<file path="src/rtl/acc_drain_int4.sv">
// Snapshots NUM_LANES accumulators on start, requantizes each (rounding shift + saturate) and
// streams one lane per beat; first beat one cycle after start, beats hold while out_ready is low.
module acc_drain_int4 #(
  parameter int ACC_WIDTH   = 16,
  parameter int DATA_WIDTH  = 4,
  parameter int NUM_LANES   = 4,
  parameter int SHIFT_WIDTH = 4
) (
  input  logic                           i_clk,
  input  logic                           i_reset,
  input  logic                           i_start,
  input  logic [NUM_LANES*ACC_WIDTH-1:0] i_acc_in,
  input  logic [SHIFT_WIDTH-1:0]         i_shift,
  output logic                           o_clear_acc,
  output logic                           o_busy,
  output logic                           o_out_valid,
  input  logic                           i_out_ready,
  output logic [DATA_WIDTH-1:0]          o_out_data,
  output logic                           o_out_last
);

  localparam int IDX_W = (NUM_LANES > 1) ? $clog2(NUM_LANES) : 1;
  localparam logic [IDX_W-1:0] LAST_IDX = IDX_W'(NUM_LANES - 1);
  localparam logic signed [ACC_WIDTH:0] SAT_HI = (ACC_WIDTH+1)'((1 <<< (DATA_WIDTH - 1)) - 1);
  localparam logic signed [ACC_WIDTH:0] SAT_LO = (ACC_WIDTH+1)'(-(1 <<< (DATA_WIDTH - 1)));

  typedef enum logic {S_IDLE, S_SEND} state_t;

  // One extra bit of headroom keeps the rounding add from wrapping at the lane extremes.
  function automatic logic [DATA_WIDTH-1:0] requant(input logic [ACC_WIDTH-1:0]   a,
                                                    input logic [SHIFT_WIDTH-1:0] s);
    logic signed [ACC_WIDTH:0] ext;
    logic signed [ACC_WIDTH:0] v;
    logic        [ACC_WIDTH:0] half;
    ext  = $signed({a[ACC_WIDTH-1], a});
    half = '0;
    if (s != '0) half = (ACC_WIDTH+1)'(1) << (s - SHIFT_WIDTH'(1));
    v = (ext + $signed(half)) >>> s;
    if (v > SAT_HI)      requant = SAT_HI[DATA_WIDTH-1:0];
    else if (v < SAT_LO) requant = SAT_LO[DATA_WIDTH-1:0];
    else                 requant = v[DATA_WIDTH-1:0];
  endfunction

  logic [ACC_WIDTH-1:0]   w_lane [NUM_LANES];
  logic [IDX_W-1:0]       w_next_idx;
  logic [DATA_WIDTH-1:0]  w_first_q;
  logic [DATA_WIDTH-1:0]  w_next_q;

  state_t                 r_state;
  logic [ACC_WIDTH-1:0]   r_snap [NUM_LANES];
  logic [SHIFT_WIDTH-1:0] r_shift;
  logic [IDX_W-1:0]       r_idx;
  logic                   r_busy;
  logic                   r_clear;
  logic [DATA_WIDTH-1:0]  r_data;
  logic                   r_last;

  for (genvar g = 0; g < NUM_LANES; g++) begin : g_lane
    assign w_lane[g] = i_acc_in[g*ACC_WIDTH +: ACC_WIDTH];
  end

  // The next beat is requantized ahead of time so outputs come straight from flops.
  assign w_next_idx = r_idx + IDX_W'(1);
  assign w_first_q  = requant(w_lane[0], i_shift);
  assign w_next_q   = requant(r_snap[w_next_idx], r_shift);

  always_ff @(posedge i_clk) begin
    if (i_reset) begin
      r_state <= S_IDLE;
      r_shift <= '0;
      r_idx   <= '0;
      r_busy  <= 1'b0;
      r_clear <= 1'b0;
      r_data  <= '0;
      r_last  <= 1'b0;
      for (int i = 0; i < NUM_LANES; i++) r_snap[i] <= '0;
    end else begin
      r_clear <= 1'b0;
      case (r_state)
        S_IDLE: begin
          if (i_start) begin
            for (int i = 0; i < NUM_LANES; i++) r_snap[i] <= w_lane[i];
            r_shift <= i_shift;
            r_idx   <= '0;
            r_data  <= w_first_q;
            r_last  <= (NUM_LANES == 1);
            r_busy  <= 1'b1;
            r_clear <= 1'b1;
            r_state <= S_SEND;
          end
        end
        S_SEND: begin
          if (i_out_ready) begin
            if (r_last) begin
              r_busy  <= 1'b0;
              r_last  <= 1'b0;
              r_data  <= '0;
              r_idx   <= '0;
              r_state <= S_IDLE;
            end else begin
              r_idx  <= w_next_idx;
              r_data <= w_next_q;
              r_last <= (w_next_idx == LAST_IDX);
            end
          end
        end
        default: r_state <= S_IDLE;
      endcase
    end
  end

  assign o_clear_acc = r_clear;
  assign o_busy      = r_busy;
  assign o_out_valid = r_busy;
  assign o_out_data  = r_data;
  assign o_out_last  = r_last;

endmodule
</file>
<file path="config.mk">
export PLATFORM = asap7
export DESIGN_NAME = acc_drain_int4
export DESIGN_NICKNAME = d
export VERILOG_FILES = /design/src/rtl/acc_drain_int4.sv
export SDC_FILE = /design/constraint.sdc
export NUM_CORES = 1
export LEC_CHECK = 0
export BUFFER_PORTS_ARGS = -buffer_cell BUFx4_ASAP7_75t_R
export CAP_MARGIN = 0
export CORE_MARGIN = 1
export CORE_UTILIZATION = 50
export CORNER = TC
export CTS_CLUSTER_DIAMETER = 5
export DETAILED_ROUTE_END_ITERATION = 8
export PLACE_DENSITY = 0.7
export SLEW_MARGIN = 20
export SYNTH_ARGS = -nofsm -noshare
export SYNTH_HDL_FRONTEND = slang
export SYNTH_SLANG_ARGS = --single-unit
</file>
<file path="constraint.sdc">
# times in ps, capacitances in fF
create_clock -name i_clk -period 2210 [get_ports i_clk]
set_clock_uncertainty 10 [all_clocks]
set_input_delay 110.5 -clock i_clk [delete_from_list [all_inputs] [get_ports i_clk]]
set_output_delay 110.5 -clock i_clk [all_outputs]
set_load 0.5 [all_outputs]
</file>
Yosys cells after proc, flatten, opt, wreduce, memory -nomap -nowiden
Memories as Yosys holds them, arrays and structs flattened.
Cells that the tools add are included.

word-level totals
  flip-flop bits (word level) = 14
  bits in writable memories = 64
  memories = 1
  input bits = 72

operators by class
  bitwise operators = 5
  multiplexer cells = 35
  reduce and logical (&&, ||, !) cells = 5
  add/sub/neg operators = 5
  equality and inequality tests = 4
  magnitude comparators = 4
  shifts and indexed selects = 4

memory list
  memory  words  width  read ports  clocked after memory_dff  wr ports  line  source
  r_snap  4      16     1           0                         4         50    logic [ACC_WIDTH-1:0] r_snap [NUM_LANES];

operator list
  cell                    number
  $mux W16                4
  $add A16 B17 Y17        2
  $gt A17 B4 Y1 const B   2
  $lt A17 B4 Y1 const B   2
  $mux W17                2
  $shl A1 B4 Y17 const A  2
  $sshr A17 B4 Y17        2
  $mux W4                 7
  $mux W1                 14
  $pmux W4 S2             1
  $reduce_bool A4 Y1      2
  $sub A4 B1 Y4 const B   2
  $mux W2                 3
  $pmux W1 S2             3
  $ne A2 B2 Y1 const B    2
  $or A1 B1 Y1            4
  $pmux W2 S2             1
  $reduce_and A2 Y1       2
  $reduce_and A3 Y1       1
  $add A2 B1 Y2 const B   1
  $eq A2 B2 Y1 const B    1
  $ne A2 B1 Y1 const B    1
  $not A1 Y1              1

Depth between registers and ports, before layout
Gate-level depths: netlist of the first run.

  word-level depth = 11
  mapped depth = 21

Worst setup path before layout of the first run
Ideal clock, no wire load.

  path kind = reg-to-reg
  start point = reg r_shift[1]
  end point = reg r_data[2], in the netlist o_out_data[2]
  cell stages (with the launch flop) = 22
  setup slack = 1469.8 ps
  arrival time = 710.0 ps
  setup time = 20.3 ps
  cells stage by stage = DFFHQNx1 BUFx2 BUFx2 BUFx2 BUFx2 BUFx2 OR3x1 FAx1 AO21x1 OA31x2 AO221x1 OA31x2 AOI211x1 OR3x1 OA211x2 AO21x1 OR3x1 OA211x2 OR4x1 OA31x2 OAI21x1 AO221x2

between the ends
  word-level cells in the longest chain between the ends = 11
  elaborated cells between the ends (all ways) = 13
  classes of those cells = add/sub (2); order compare (2); shift (2); mux (6); reduce/logical (1)

ends and longest elaborated chain
  item                    line  source
  from (decl)             51    logic [SHIFT_WIDTH-1:0] r_shift;
  from (signal assigned)  83    r_shift <= i_shift;
  $sub A4 B1 Y4           37    if (s != '0) half = (ACC_WIDTH+1)'(1) << (s - SHIFT_WIDTH'(1));
  $shl A1 B4 Y17          37
  $mux W17                37
  $add A16 B17 Y17        38    v = (ext + $signed(half)) >>> s;
  $sshr A17 B4 Y17 (*)    38
  $lt A17 B4 Y1           40    else if (v < SAT_LO) requant = SAT_LO[DATA_WIDTH-1:0];
  $mux W4                 40
  $mux W4 (*)             39    if (v > SAT_HI) requant = SAT_HI[DATA_WIDTH-1:0];
  $mux W4 (*)             94    if (r_last) begin
  $mux W4 (*)             93    if (i_out_ready) begin
  $pmux W4 S2 (*)         79    case (r_state)
  to (signal assigned)    85    r_data <= w_first_q;
  to (signal assigned)    102   r_data <= w_next_q;
  to (decl)               55    logic [DATA_WIDTH-1:0] r_data;

Every way passes the cells marked *; elsewhere a longest branch is shown, timed or not. The select of a mux whose other input is x is not followed.
A chain may end at the register's enable or synchronous reset.

Worst setup path in the final report of the first run
  start point = reg r_idx[0]
  end point = reg r_data[2], in the netlist o_out_data[2]

between the ends
  word-level cells in the longest chain between the ends = 10
  elaborated cells between the ends (all ways) = 11
  classes of those cells = add/sub (2); order compare (2); shift (1); mux (5); memory (1)

ends and longest elaborated chain
  item                    line  source
  from (decl)             52    logic [IDX_W-1:0] r_idx;
  from (signal assigned)  101   r_idx <= w_next_idx;
  $add A2 B1 Y2 (*)       63    assign w_next_idx = r_idx + IDX_W'(1);
  $mem_v2 Z4 W16 (*)      n/a
  $add A16 B17 Y17 (*)    38
  $sshr A17 B4 Y17 (*)    38
  $lt A17 B4 Y1           40
  $mux W4                 40
  $mux W4 (*)             39
  $mux W4 (*)             94
  $mux W4 (*)             93
  $pmux W4 S2 (*)         79

Marked as above.

==> results of run 1 <==
## area by class of cell
cell class	count	area, um2
Inverter	116	5.09
Sequential cell	78	22.8
Clock buffer	10	1.36
Tap cell	118	3.44
Timing Repair Buffer	83	8.41
Multi-Input combinational cell	845	96.9
Fill cell	1414	118
Clock inverter	6	1.14
## registers in the layout, indices dropped and copies added, names as in the netlist
name / flops
o_clear_acc: 1
r_idx: 2
o_busy: 1
r_shift: 4
r_snap: 64
r_state: 1
o_out_last: 1
o_out_data: 4
## synthesized netlist by cell type (21+ instances only)
master and instances:
OR3x1 47, NAND2x1 65, AND2x2 74, XNOR2x2 40, OR2x2 34, AND4x1 26, NOR2x1 48, AO22x1 77
AOI211x1 25, BUFx2 75, AND3x1 51, INVx1 115, OA21x2 49, DFFHQNx1 78, AO21x1 72, OA211x2 64
OR4x1 21
## kinds of logic (layout without fill, tap and decap cells)
group,count (synthesis),count (layout),share of synthesized area (%)
DFF,78,78,17.3
xor gates and xnor gates,42,42,5.13
AOI/OAI and AO/OA,415,415,41.4
adders and majority gates,2,2,0.255
and+or+nand+nor,386,386,27.0
buffers and inverters,203,215,8.92
## worst paths after layout
path / from / end / slack [ps] / cells after the start
setup / recovery: r_idx[0] / o_out_data[2] / 1344 / 19
setup reg to reg: r_idx[0] / o_out_data[2] / 1344 / 19
hold reg to reg: r_snap[2][9] / r_snap[2][9] / 53 / 2
hold / removal: i_reset / r_idx[1] / 50 / 2
## metrics by stage
stage               total power [W]  hold WS [ps]  cell area (um2)
floorplan                 0.0000953          51.7              131
global placement           0.000103          53.0              137
detailed placement         0.000104          53.3              137
CTS                        0.000135          47.8              139
global route               0.000139          46.5              139
finish                     0.000135          50.0              139
## routing by layer
layer	up-vias	GRT usage [%]	share of wire [%]
M5	0	1.78	2.1
M1	4152	-	-
M4	64	2.40	10
M6	0	0	0
M7	-	0	0
M2	5839	29.3	40
M3	733	22.2	47
## power by group through the flow
stage / registers (W) / logic (W) / clock network [W]
2_1_floorplan: 0.0000481 / 0.0000472 / 0
3_3_place_gp: 0.0000489 / 0.0000546 / 0
3_5_place_dp: 0.0000489 / 0.0000548 / 0
4_1_cts: 0.0000471 / 0.0000549 / 0.0000328
5_1_grt: 0.0000473 / 0.0000575 / 0.0000339
6_report: 0.0000471 / 0.0000552 / 0.0000325
==> results.txt, run 1 <==
IO Port Bufs - 79
Cell taking the most area after synthesis - DFFHQNx1
Pin count of the biggest net entering global routing - 71
Die width - 18.2 um
Via count - 10,800
Post-Synthesis Cells - 1,126
Critical Path End Type - flop
Setup violators final - 0
Average vias per placed instance - 8.59
Initial Utilization - 51.1%
Hold Buf Count CTS - 0
Sequential cell area fraction in the yosys report - 17.3%
Worst vdd ir - 518 uV
DRT Pass-1 Iters - 4
Die area - 332 um2
Io pins - 80
Core footprint - 257 um2
Syn-to-layout area delta - 5.88%
Post-route minimum period - 866 ps
Detailed Route WL - 3.19 mm
Pre-CTS setup slack - 1344 ps
Synth cell types - 42
Prevailing post-synth register cell - DFFHQNx1
Max Clock Freq - 1160 MHz
Setup TNS - 0 ps
Final Hold Fails - 0
Synthesized cell area - 131 um2
Slowest stage cell on the critical path - INVx1
Crit path launch type - flop
Commonest cells after routing, fill and taps aside - INVx1, BUFx4, AO22x1, DFFHQNx1, AND2x2
TritonCTS buffer count - 9
M2 Wirelength - 1.27 mm
Family with the most delay on the worst path - compound AO/OA/AOI/OAI gates
RSZ-0062 raised after global routing - false
Yosys reg bits - 78
CTS tree - built
Finished Core Util - 54.1%
Num rows - 59
Inst Count DP - 1,240
Clk Tree Root Cell - BUFx4
Required time of the critical path - 2255 ps
Final Slew Violations - 0
H-Tree Depth - 3
RD Place Congestion - 0.609
Final period util - 39.2%
Number of diodes - 0
GRT overflow - 0
Slowest stage delay, CP - 131 ps
Clk slew on worst S/H paths - 29 ps
Max clock buf depth - 2
Clk Latency, worst-skew pair - 68 ps
Combinational share of power - 40.9%
Number of routed nets with antenna violations - 0
Commonest non-fill, non-tap cell in the layout - INVx1
CP Class - reg -> reg
First-pass GRT wire length - 4.88 mm
Slew of the pin with the lowest slew margin - 225 ps
Max-cap violation count - 0
Seq pwr share - 35.0%
Syn_nets - 1,199
Run status - finished clean
Internal Pwr Total - 0.0000855 W
WP buf/inv - 2
Vias in the first global route - 9,360
Share of post-route cells with drive strength above 1 - 36.9%
Crit path max fanout - 59
Initial DRC count - 375
Area contributors post-synth - DFFHQNx1, AO22x1, OA211x2, AND2x2, XNOR2x2
M4 Wirelength - 334 um
Worst setup margin - 1344 ps
# DRC - 0
Synth Area per Inst - 0.117 um2
Clk sink count - 78
Crit path cell chain - BUFx3, INVx1, AO211x2, AO21x1, FAx1, AO21x1, OA31x2, AO221x1, OA31x2, AO32x1, OR3x1, OA211x2, AO21x1, OR3x1, OA211x2, OR4x1, OA31x2, OAI21x1, AO221x2
Nets - 1,206
Post-DP HPWL - 2.44 mm
Psw - 0.0000492 W
Ys async rst share - 0%
Final Instance Count excl. Fillers - 1,256
Number of setup buffers added after CTS - 0
Pleak - 118 nW
Switch share - 36.5%
Worst slew margin - 29.8%
Power density over the cells - 969 nW/um2
Hold Path Class - in -> reg
Post-cts resize count - 0
WL/cell - 2.54 um
Clk network pwr share - 24.1%
Area share of the largest cell type after synthesis - 17.3%
Worst EP arrival - 910 ps
Syn. warnings - 1
Die Height - 18.2 um
Gr usage total - 11.5%
M3 routed WL - 1.51 mm
(Power assumes the default switching activity.)
==> inputs of run 2 (changes only) <==
--- a/config.mk
+++ b/config.mk
@@ -12,7 +12,7 @@
 export CORNER = TC
 export CTS_CLUSTER_DIAMETER = 5
 export DETAILED_ROUTE_END_ITERATION = 8
-export PLACE_DENSITY = 0.7
+export PLACE_DENSITY = 0.73
 export SLEW_MARGIN = 20
 export SYNTH_ARGS = -nofsm -noshare
 export SYNTH_HDL_FRONTEND = slang
==> constraint.sdc (replaced) <==
# times in ps, capacitances in fF
create_clock -name i_clk -period 760 [get_ports i_clk]
set_clock_uncertainty 10 [all_clocks]
set_input_delay 38 -clock i_clk [delete_from_list [all_inputs] [get_ports i_clk]]
set_output_delay 38 -clock i_clk [all_outputs]
set_load 0.5 [all_outputs]
==> results.txt, run 2 (synthesized netlist as in run 1, its figures left out) <==
Syn-to-layout area delta - 12.1%
Slew of the pin with the lowest slew margin - 239 ps
Run status - finished clean
# DRC - 0
Pleak - 126 nW
Seq pwr share - 33.8%
Critical Path End Type - flop
Slowest stage delay, CP - 73 ps
Die Height - 18.2 um
Hold Path Class - in -> reg
Clk slew on worst S/H paths - 32 ps
DRT Pass-1 Iters - 4
Final Slew Violations - 0
GRT overflow - 0
Setup violators final - 0
Max-cap violation count - 0
Biggest register - r_snap
Detailed Route WL - 3.34 mm
RSZ-0062 raised after global routing - false
H-Tree Depth - 3
Critical Path Start - r_idx[0]
Clk Latency, worst-skew pair - 68 ps
Psw - 0.000146 W
Max Clock Freq - 1450 MHz
Power density over the cells - 2730 nW/um2
Max clock buf depth - 2
Post-DP HPWL - 2.48 mm
Fillers - 1,346
Switch share - 36.3%
Final Hold Fails - 0
Crit path max fanout - 44
Core footprint - 257 um2
Clk Tree Root Cell - BUFx4
Post-cts resize count - 0
Worst vdd ir - 1680 uV
R2r startpoint - r_idx[0]
Slowest stage cell on the critical path - DFFHQNx2
Final Instance Count excl. Fillers - 1,363
CTS tree - built
Via count - 11,300
Post-route minimum period - 691 ps
Combinational share of power - 42.7%
Die area - 332 um2
Placed cell area - 138 um2
Initial DRC count - 372
Final Cell Area - 147 um2
Clk sink count - 78
CP Class - reg -> reg
Initial Utilization - 51.1%
Hold wc startpoint - i_acc_in[60]
Nets - 1,313
Top cell by count, worst path - OA211x2
Die width - 18.2 um
Setup TNS - 0 ps
Max reg flops - 64
Commonest non-fill, non-tap cell in the layout - INVx1
Number of diodes - 0
Number of routed nets with antenna violations - 0
TritonCTS buffer count - 9
Required time of the critical path - 805 ps
Share of post-route cells with drive strength above 1 - 42.3%
Gr usage total - 11.9%
RD Place Congestion - 0.629
Crit path launch type - flop
Io pins - 80
First-pass GRT wire length - 5.12 mm
Crit path cell chain - BUFx3, NAND2x1, OA211x2, OR2x2, OA211x2, OA33x2, AO32x1, OR3x1, OA211x2, AO21x1, OR3x1, OA211x2, OR4x1, OA31x2, OAI21x1, AO221x2
Hold Buf Count CTS - 67
IO Port Bufs - 79
Commonest cells after routing, fill and taps aside - INVx1, BUFx2, BUFx4, AO22x1, DFFHQNx1
WL/cell - 2.45 um
Clk network pwr share - 23.5%
Worst EP arrival - 737 ps
Final period util - 91.0%
Inst Count DP - 1,256
Number of setup buffers added after CTS - 0
Worst slew margin - 25.3%
Internal Pwr Total - 0.000256 W
Pin count of the biggest net entering global routing - 71
Num rows - 59
Average vias per placed instance - 8.32
Vias in the first global route - 9,946
-- run 2: changes by cell type in the layout (fill, tap and decap cells not counted), sizes merged --
cell,delta
BUF,+107
-- run 2: routing by layer --
metal / vias to the layer above / wire length [um] / global-route usage, %
M3: 796 / 1640 / 23.9
M1: 4366 / - / -
M5: 2 / 82 / 2.18
M6: 0 / 1 / 0
M7: - / 0 / 0
M2: 6086 / 1290 / 29.4
M4: 96 / 327 / 2.19
-- run 2: final timing paths --
path                    to  slack (ps)  cells past startpoint
min reg2reg   r_snap[2][9]          53                      2
min          r_snap[3][12]           3                      3
max          o_out_data[2]          69                     16
max reg2reg  o_out_data[2]          69                     16
-- run 2: power by group through the flow --
stage               clock network (W)  logic, W  registers (W)
global placement                    0  0.000161       0.000141
finish                      0.0000946  0.000172       0.000136
CTS                         0.0000949  0.000167       0.000136
floorplan                           0  0.000137       0.000140
global route                0.0000987  0.000178       0.000136
detailed placement                  0  0.000161       0.000141
-- run 2: metrics by stage --
stage	hold WS (ps)	setup WS, ps	total power [W]	utilization, %
2_1_floorplan	22.7	19.8	0.000277	-
6_report	2.58	68.6	0.000402	57.2
4_1_cts	0.172	78.0	0.000398	56.6
3_5_place_dp	53.6	80.7	0.000302	53.7
3_3_place_gp	52.9	87.3	0.000302	53.7
5_1_grt	-0.459	55.7	0.000413	57.2
-- run 2: critical path: cells and delay by family, from the launching register on --
| kind | cells | cell delay (ps) |
|---|---|---|
| flip-flops | 1 | 73 |
| AO/OA/AOI/OAI | 10 | 357 |
| buffers and inverters | 1 | 64 |
| AND/OR/NAND/NOR | 5 | 156 |
-- run 2: layout make-up --
| class | instances | area [um2] | share of cell area, % |
|---|---|---|---|
| clock buffer | 10 | 1.36 | 0.921 |
| sequential | 78 | 22.8 | 15.5 |
| tap | 118 | 3.44 | 2.34 |
| inverter | 116 | 5.09 | 3.46 |
| timing repair buffer | 190 | 16.5 | 11.2 |
| multi-input combinational | 845 | 96.9 | 65.8 |
| clock inverter | 6 | 1.15 | 0.782 |
==> inputs of run 3 (changes only) <==
--- a/config.mk
+++ b/config.mk
@@ -5,6 +5,7 @@
 export SDC_FILE = /design/constraint.sdc
 export NUM_CORES = 1
 export LEC_CHECK = 0
+export ABC_AREA = 1
 export BUFFER_PORTS_ARGS = -buffer_cell BUFx4_ASAP7_75t_R
 export CAP_MARGIN = 0
 export CORE_MARGIN = 1
==> results.txt, run 3 <==
Run status - finished clean
Max reg flops - 64
Share of post-route cells with drive strength above 1 - 22.8%
Setup violators final - 0
Hold Path Class - in -> reg
H-Tree Depth - 3
Max-cap violation count - 0
WL/cell - 1.99 um
Area contributors post-synth - DFFHQNx1, OAI21x1, AOI21x1, NOR2x1, NAND2x1
Clk network pwr share - 23.3%
Critical Path End Type - flop
Detailed Route WL - 3.03 mm
Slowest stage cell on the critical path - DFFHQNx2
CP Class - reg -> reg
Inst Count DP - 1,414
Syn_nets - 1,328
Die Height - 18.6 um
Yosys reg bits - 78
Clk slew on worst S/H paths - 29 ps
Number of setup buffers added after CTS - 0
Num rows - 61
Combinational share of power - 45.3%
Power density over the cells - 2860 nW/um2
DRT Pass-1 Iters - 4
Cell taking the most area after synthesis - DFFHQNx1
Number of routed nets with antenna violations - 0
Psw - 0.000183 W
Clk Tree Root Cell - BUFx4
Crit path max fanout - 30
Final Hold Fails - 0
Clk Latency, worst-skew pair - 68 ps
Synthesized cell area - 138 um2
Average vias per placed instance - 7.24
Gr usage total - 10.7%
Post-route minimum period - 704 ps
Commonest cells after routing, fill and taps aside - INVx1, NOR2x1, OAI21x1, NAND2x1, AOI21x1
Setup TNS - 0 ps
Hold Buf Count CTS - 77
RD Place Congestion - 0.585
Slew of the pin with the lowest slew margin - 176 ps
CTS tree - built
Commonest non-fill, non-tap cell in the layout - INVx1
Synth cell types - 35
Initial Utilization - 50.5%
Worst hold path stage count - 3
First-pass GRT wire length - 4.87 mm
Clk sink count - 78
Vias in the first global route - 10,100
TritonCTS buffer count - 9
Io pins - 80
Sequential cell area fraction in the yosys report - 16.5%
Nets - 1,474
Internal Pwr Total - 0.000263 W
Worst Reg-to-Reg Cells - 21
Core footprint - 273 um2
Synth Area per Inst - 0.110 um2
Prevailing post-synth register cell - DFFHQNx1
RSZ-0062 raised after global routing - false
GRT overflow - 0
Via count - 11,100
Switch share - 41.0%
Ys async rst share - 0%
Post-DP HPWL - 2.44 mm
Worst EP arrival - 756 ps
Initial DRC count - 233
Post-cts resize count - 0
Top cell by count, worst path - OAI21x1
Final period util - 92.6%
Final Slew Violations - 0
Syn-to-layout area delta - 13.0%
Area share of the largest cell type after synthesis - 16.5%
Pin count of the biggest net entering global routing - 70
Seq pwr share - 31.4%
IO Port Bufs - 79
Max clock buf depth - 2
Pleak - 126 nW
Final Instance Count excl. Fillers - 1,528
Die width - 18.6 um
Synth cell count leaders - INVx1, NOR2x1, OAI21x1
Worst slew margin - 44.9%
Die area - 346 um2
Crit path cell chain - INVx3, NAND2x2, OAI22x1, OAI21x1, NAND2x2, NOR2x2, AOI21x1, OAI21x1, INVx3, NAND3x2, OAI21x1, NAND2x1, AND2x2, AOI21x1, NAND2x1, AND3x1, NAND2x1, OAI21x1, OAI21x1, NAND2x1, AOI21x1
Slowest stage delay, CP - 100 ps
Syn. warnings - 1
Biggest register - r_snap
Crit path launch type - flop
Number of diodes - 0
Post-Synthesis Cells - 1,255
Count leader, synth - INVx1
Worst vdd ir - 1590 uV
Required time of the critical path - 812 ps
# DRC - 0
Max Clock Freq - 1420 MHz
==> run 3: cell count changes in the layout (fill, tap and decap cells not counted), sizes merged, moves of 35 or more <==
cell / delta
OAI21: +151
NOR2: +129
AOI21: +117
NAND2: +96
INV: +73
OA211: -58
AND2: -44
AND3: -38
AO21: -35
==> run 3: cells by family after synthesis <==
group,after synthesis,share of synthesized area [%]
adders and majority gates,1,0.148
and+or+nand+nor,448,31.6
AOI/OAI and AO/OA,453,38.6
DFF,78,16.5
xor gates and xnor gates,29,3.37
buffers and inverters,246,9.76
==> run 3: power by group through the flow <==
stage | sequential, W | combinational [W] | clock (W)
6_report | 0.000140 | 0.000202 | 0.000104
5_1_grt | 0.000140 | 0.000212 | 0.000108
4_1_cts | 0.000140 | 0.000200 | 0.000104
3_5_place_dp | 0.000145 | 0.000193 | 0
3_3_place_gp | 0.000145 | 0.000192 | 0
2_1_floorplan | 0.000142 | 0.000170 | 0
==> run 3: final timing paths <==
path / start / end / slack (ps)
max: r_idx[0] / o_out_data[0] / 56
min: i_acc_in[32] / r_snap[2][0] / 3
max reg2reg: r_idx[0] / o_out_data[0] / 56
min reg2reg: r_snap[3][15] / r_snap[3][15] / 56
==> run 3: routing by layer <==
metal / vias to the layer above / global-route usage (%) / wire [um]
M7: - / 0 / 0
M6: 0 / 0 / 0
M2: 6019 / 25.6 / 1160
M5: 0 / 2.38 / 76
M3: 535 / 21.8 / 1540
M4: 69 / 1.87 / 259
M1: 4440 / - / -
==> run 3: metrics by stage <==
stage                     power (W)  hold WS (ps)  setup slack [ps]  area [um2]  utilization, %
after floorplan            0.000312          35.1               183         138               -
after global placement     0.000336          56.0              79.6         146            53.4
after detailed placement   0.000338          56.1              71.5         146            53.4
after CTS                  0.000444       0.00346              65.7         154            56.5
after global routing       0.000460        0.0967              30.2         156            57.1
final                      0.000445          3.22              56.0         156            57.1
==> run 3: worst max-delay path, delay by kind of cell, from the launching register on <==
kind	cells	cell delay (ps)
simple gates	10	257
buf+inv	2	89
compound gates	9	224
flops	1	100
==> run 3: final cells by class <==
cell class,instances,area [um2]
clock buffers,11,1.79
clock inverters,5,1.21
fillers,1424,117
inverters,191,8.53
multi-input cells,931,102
flip-flops and latches,78,22.8
well taps,122,3.56
repair buffers,190,16.3
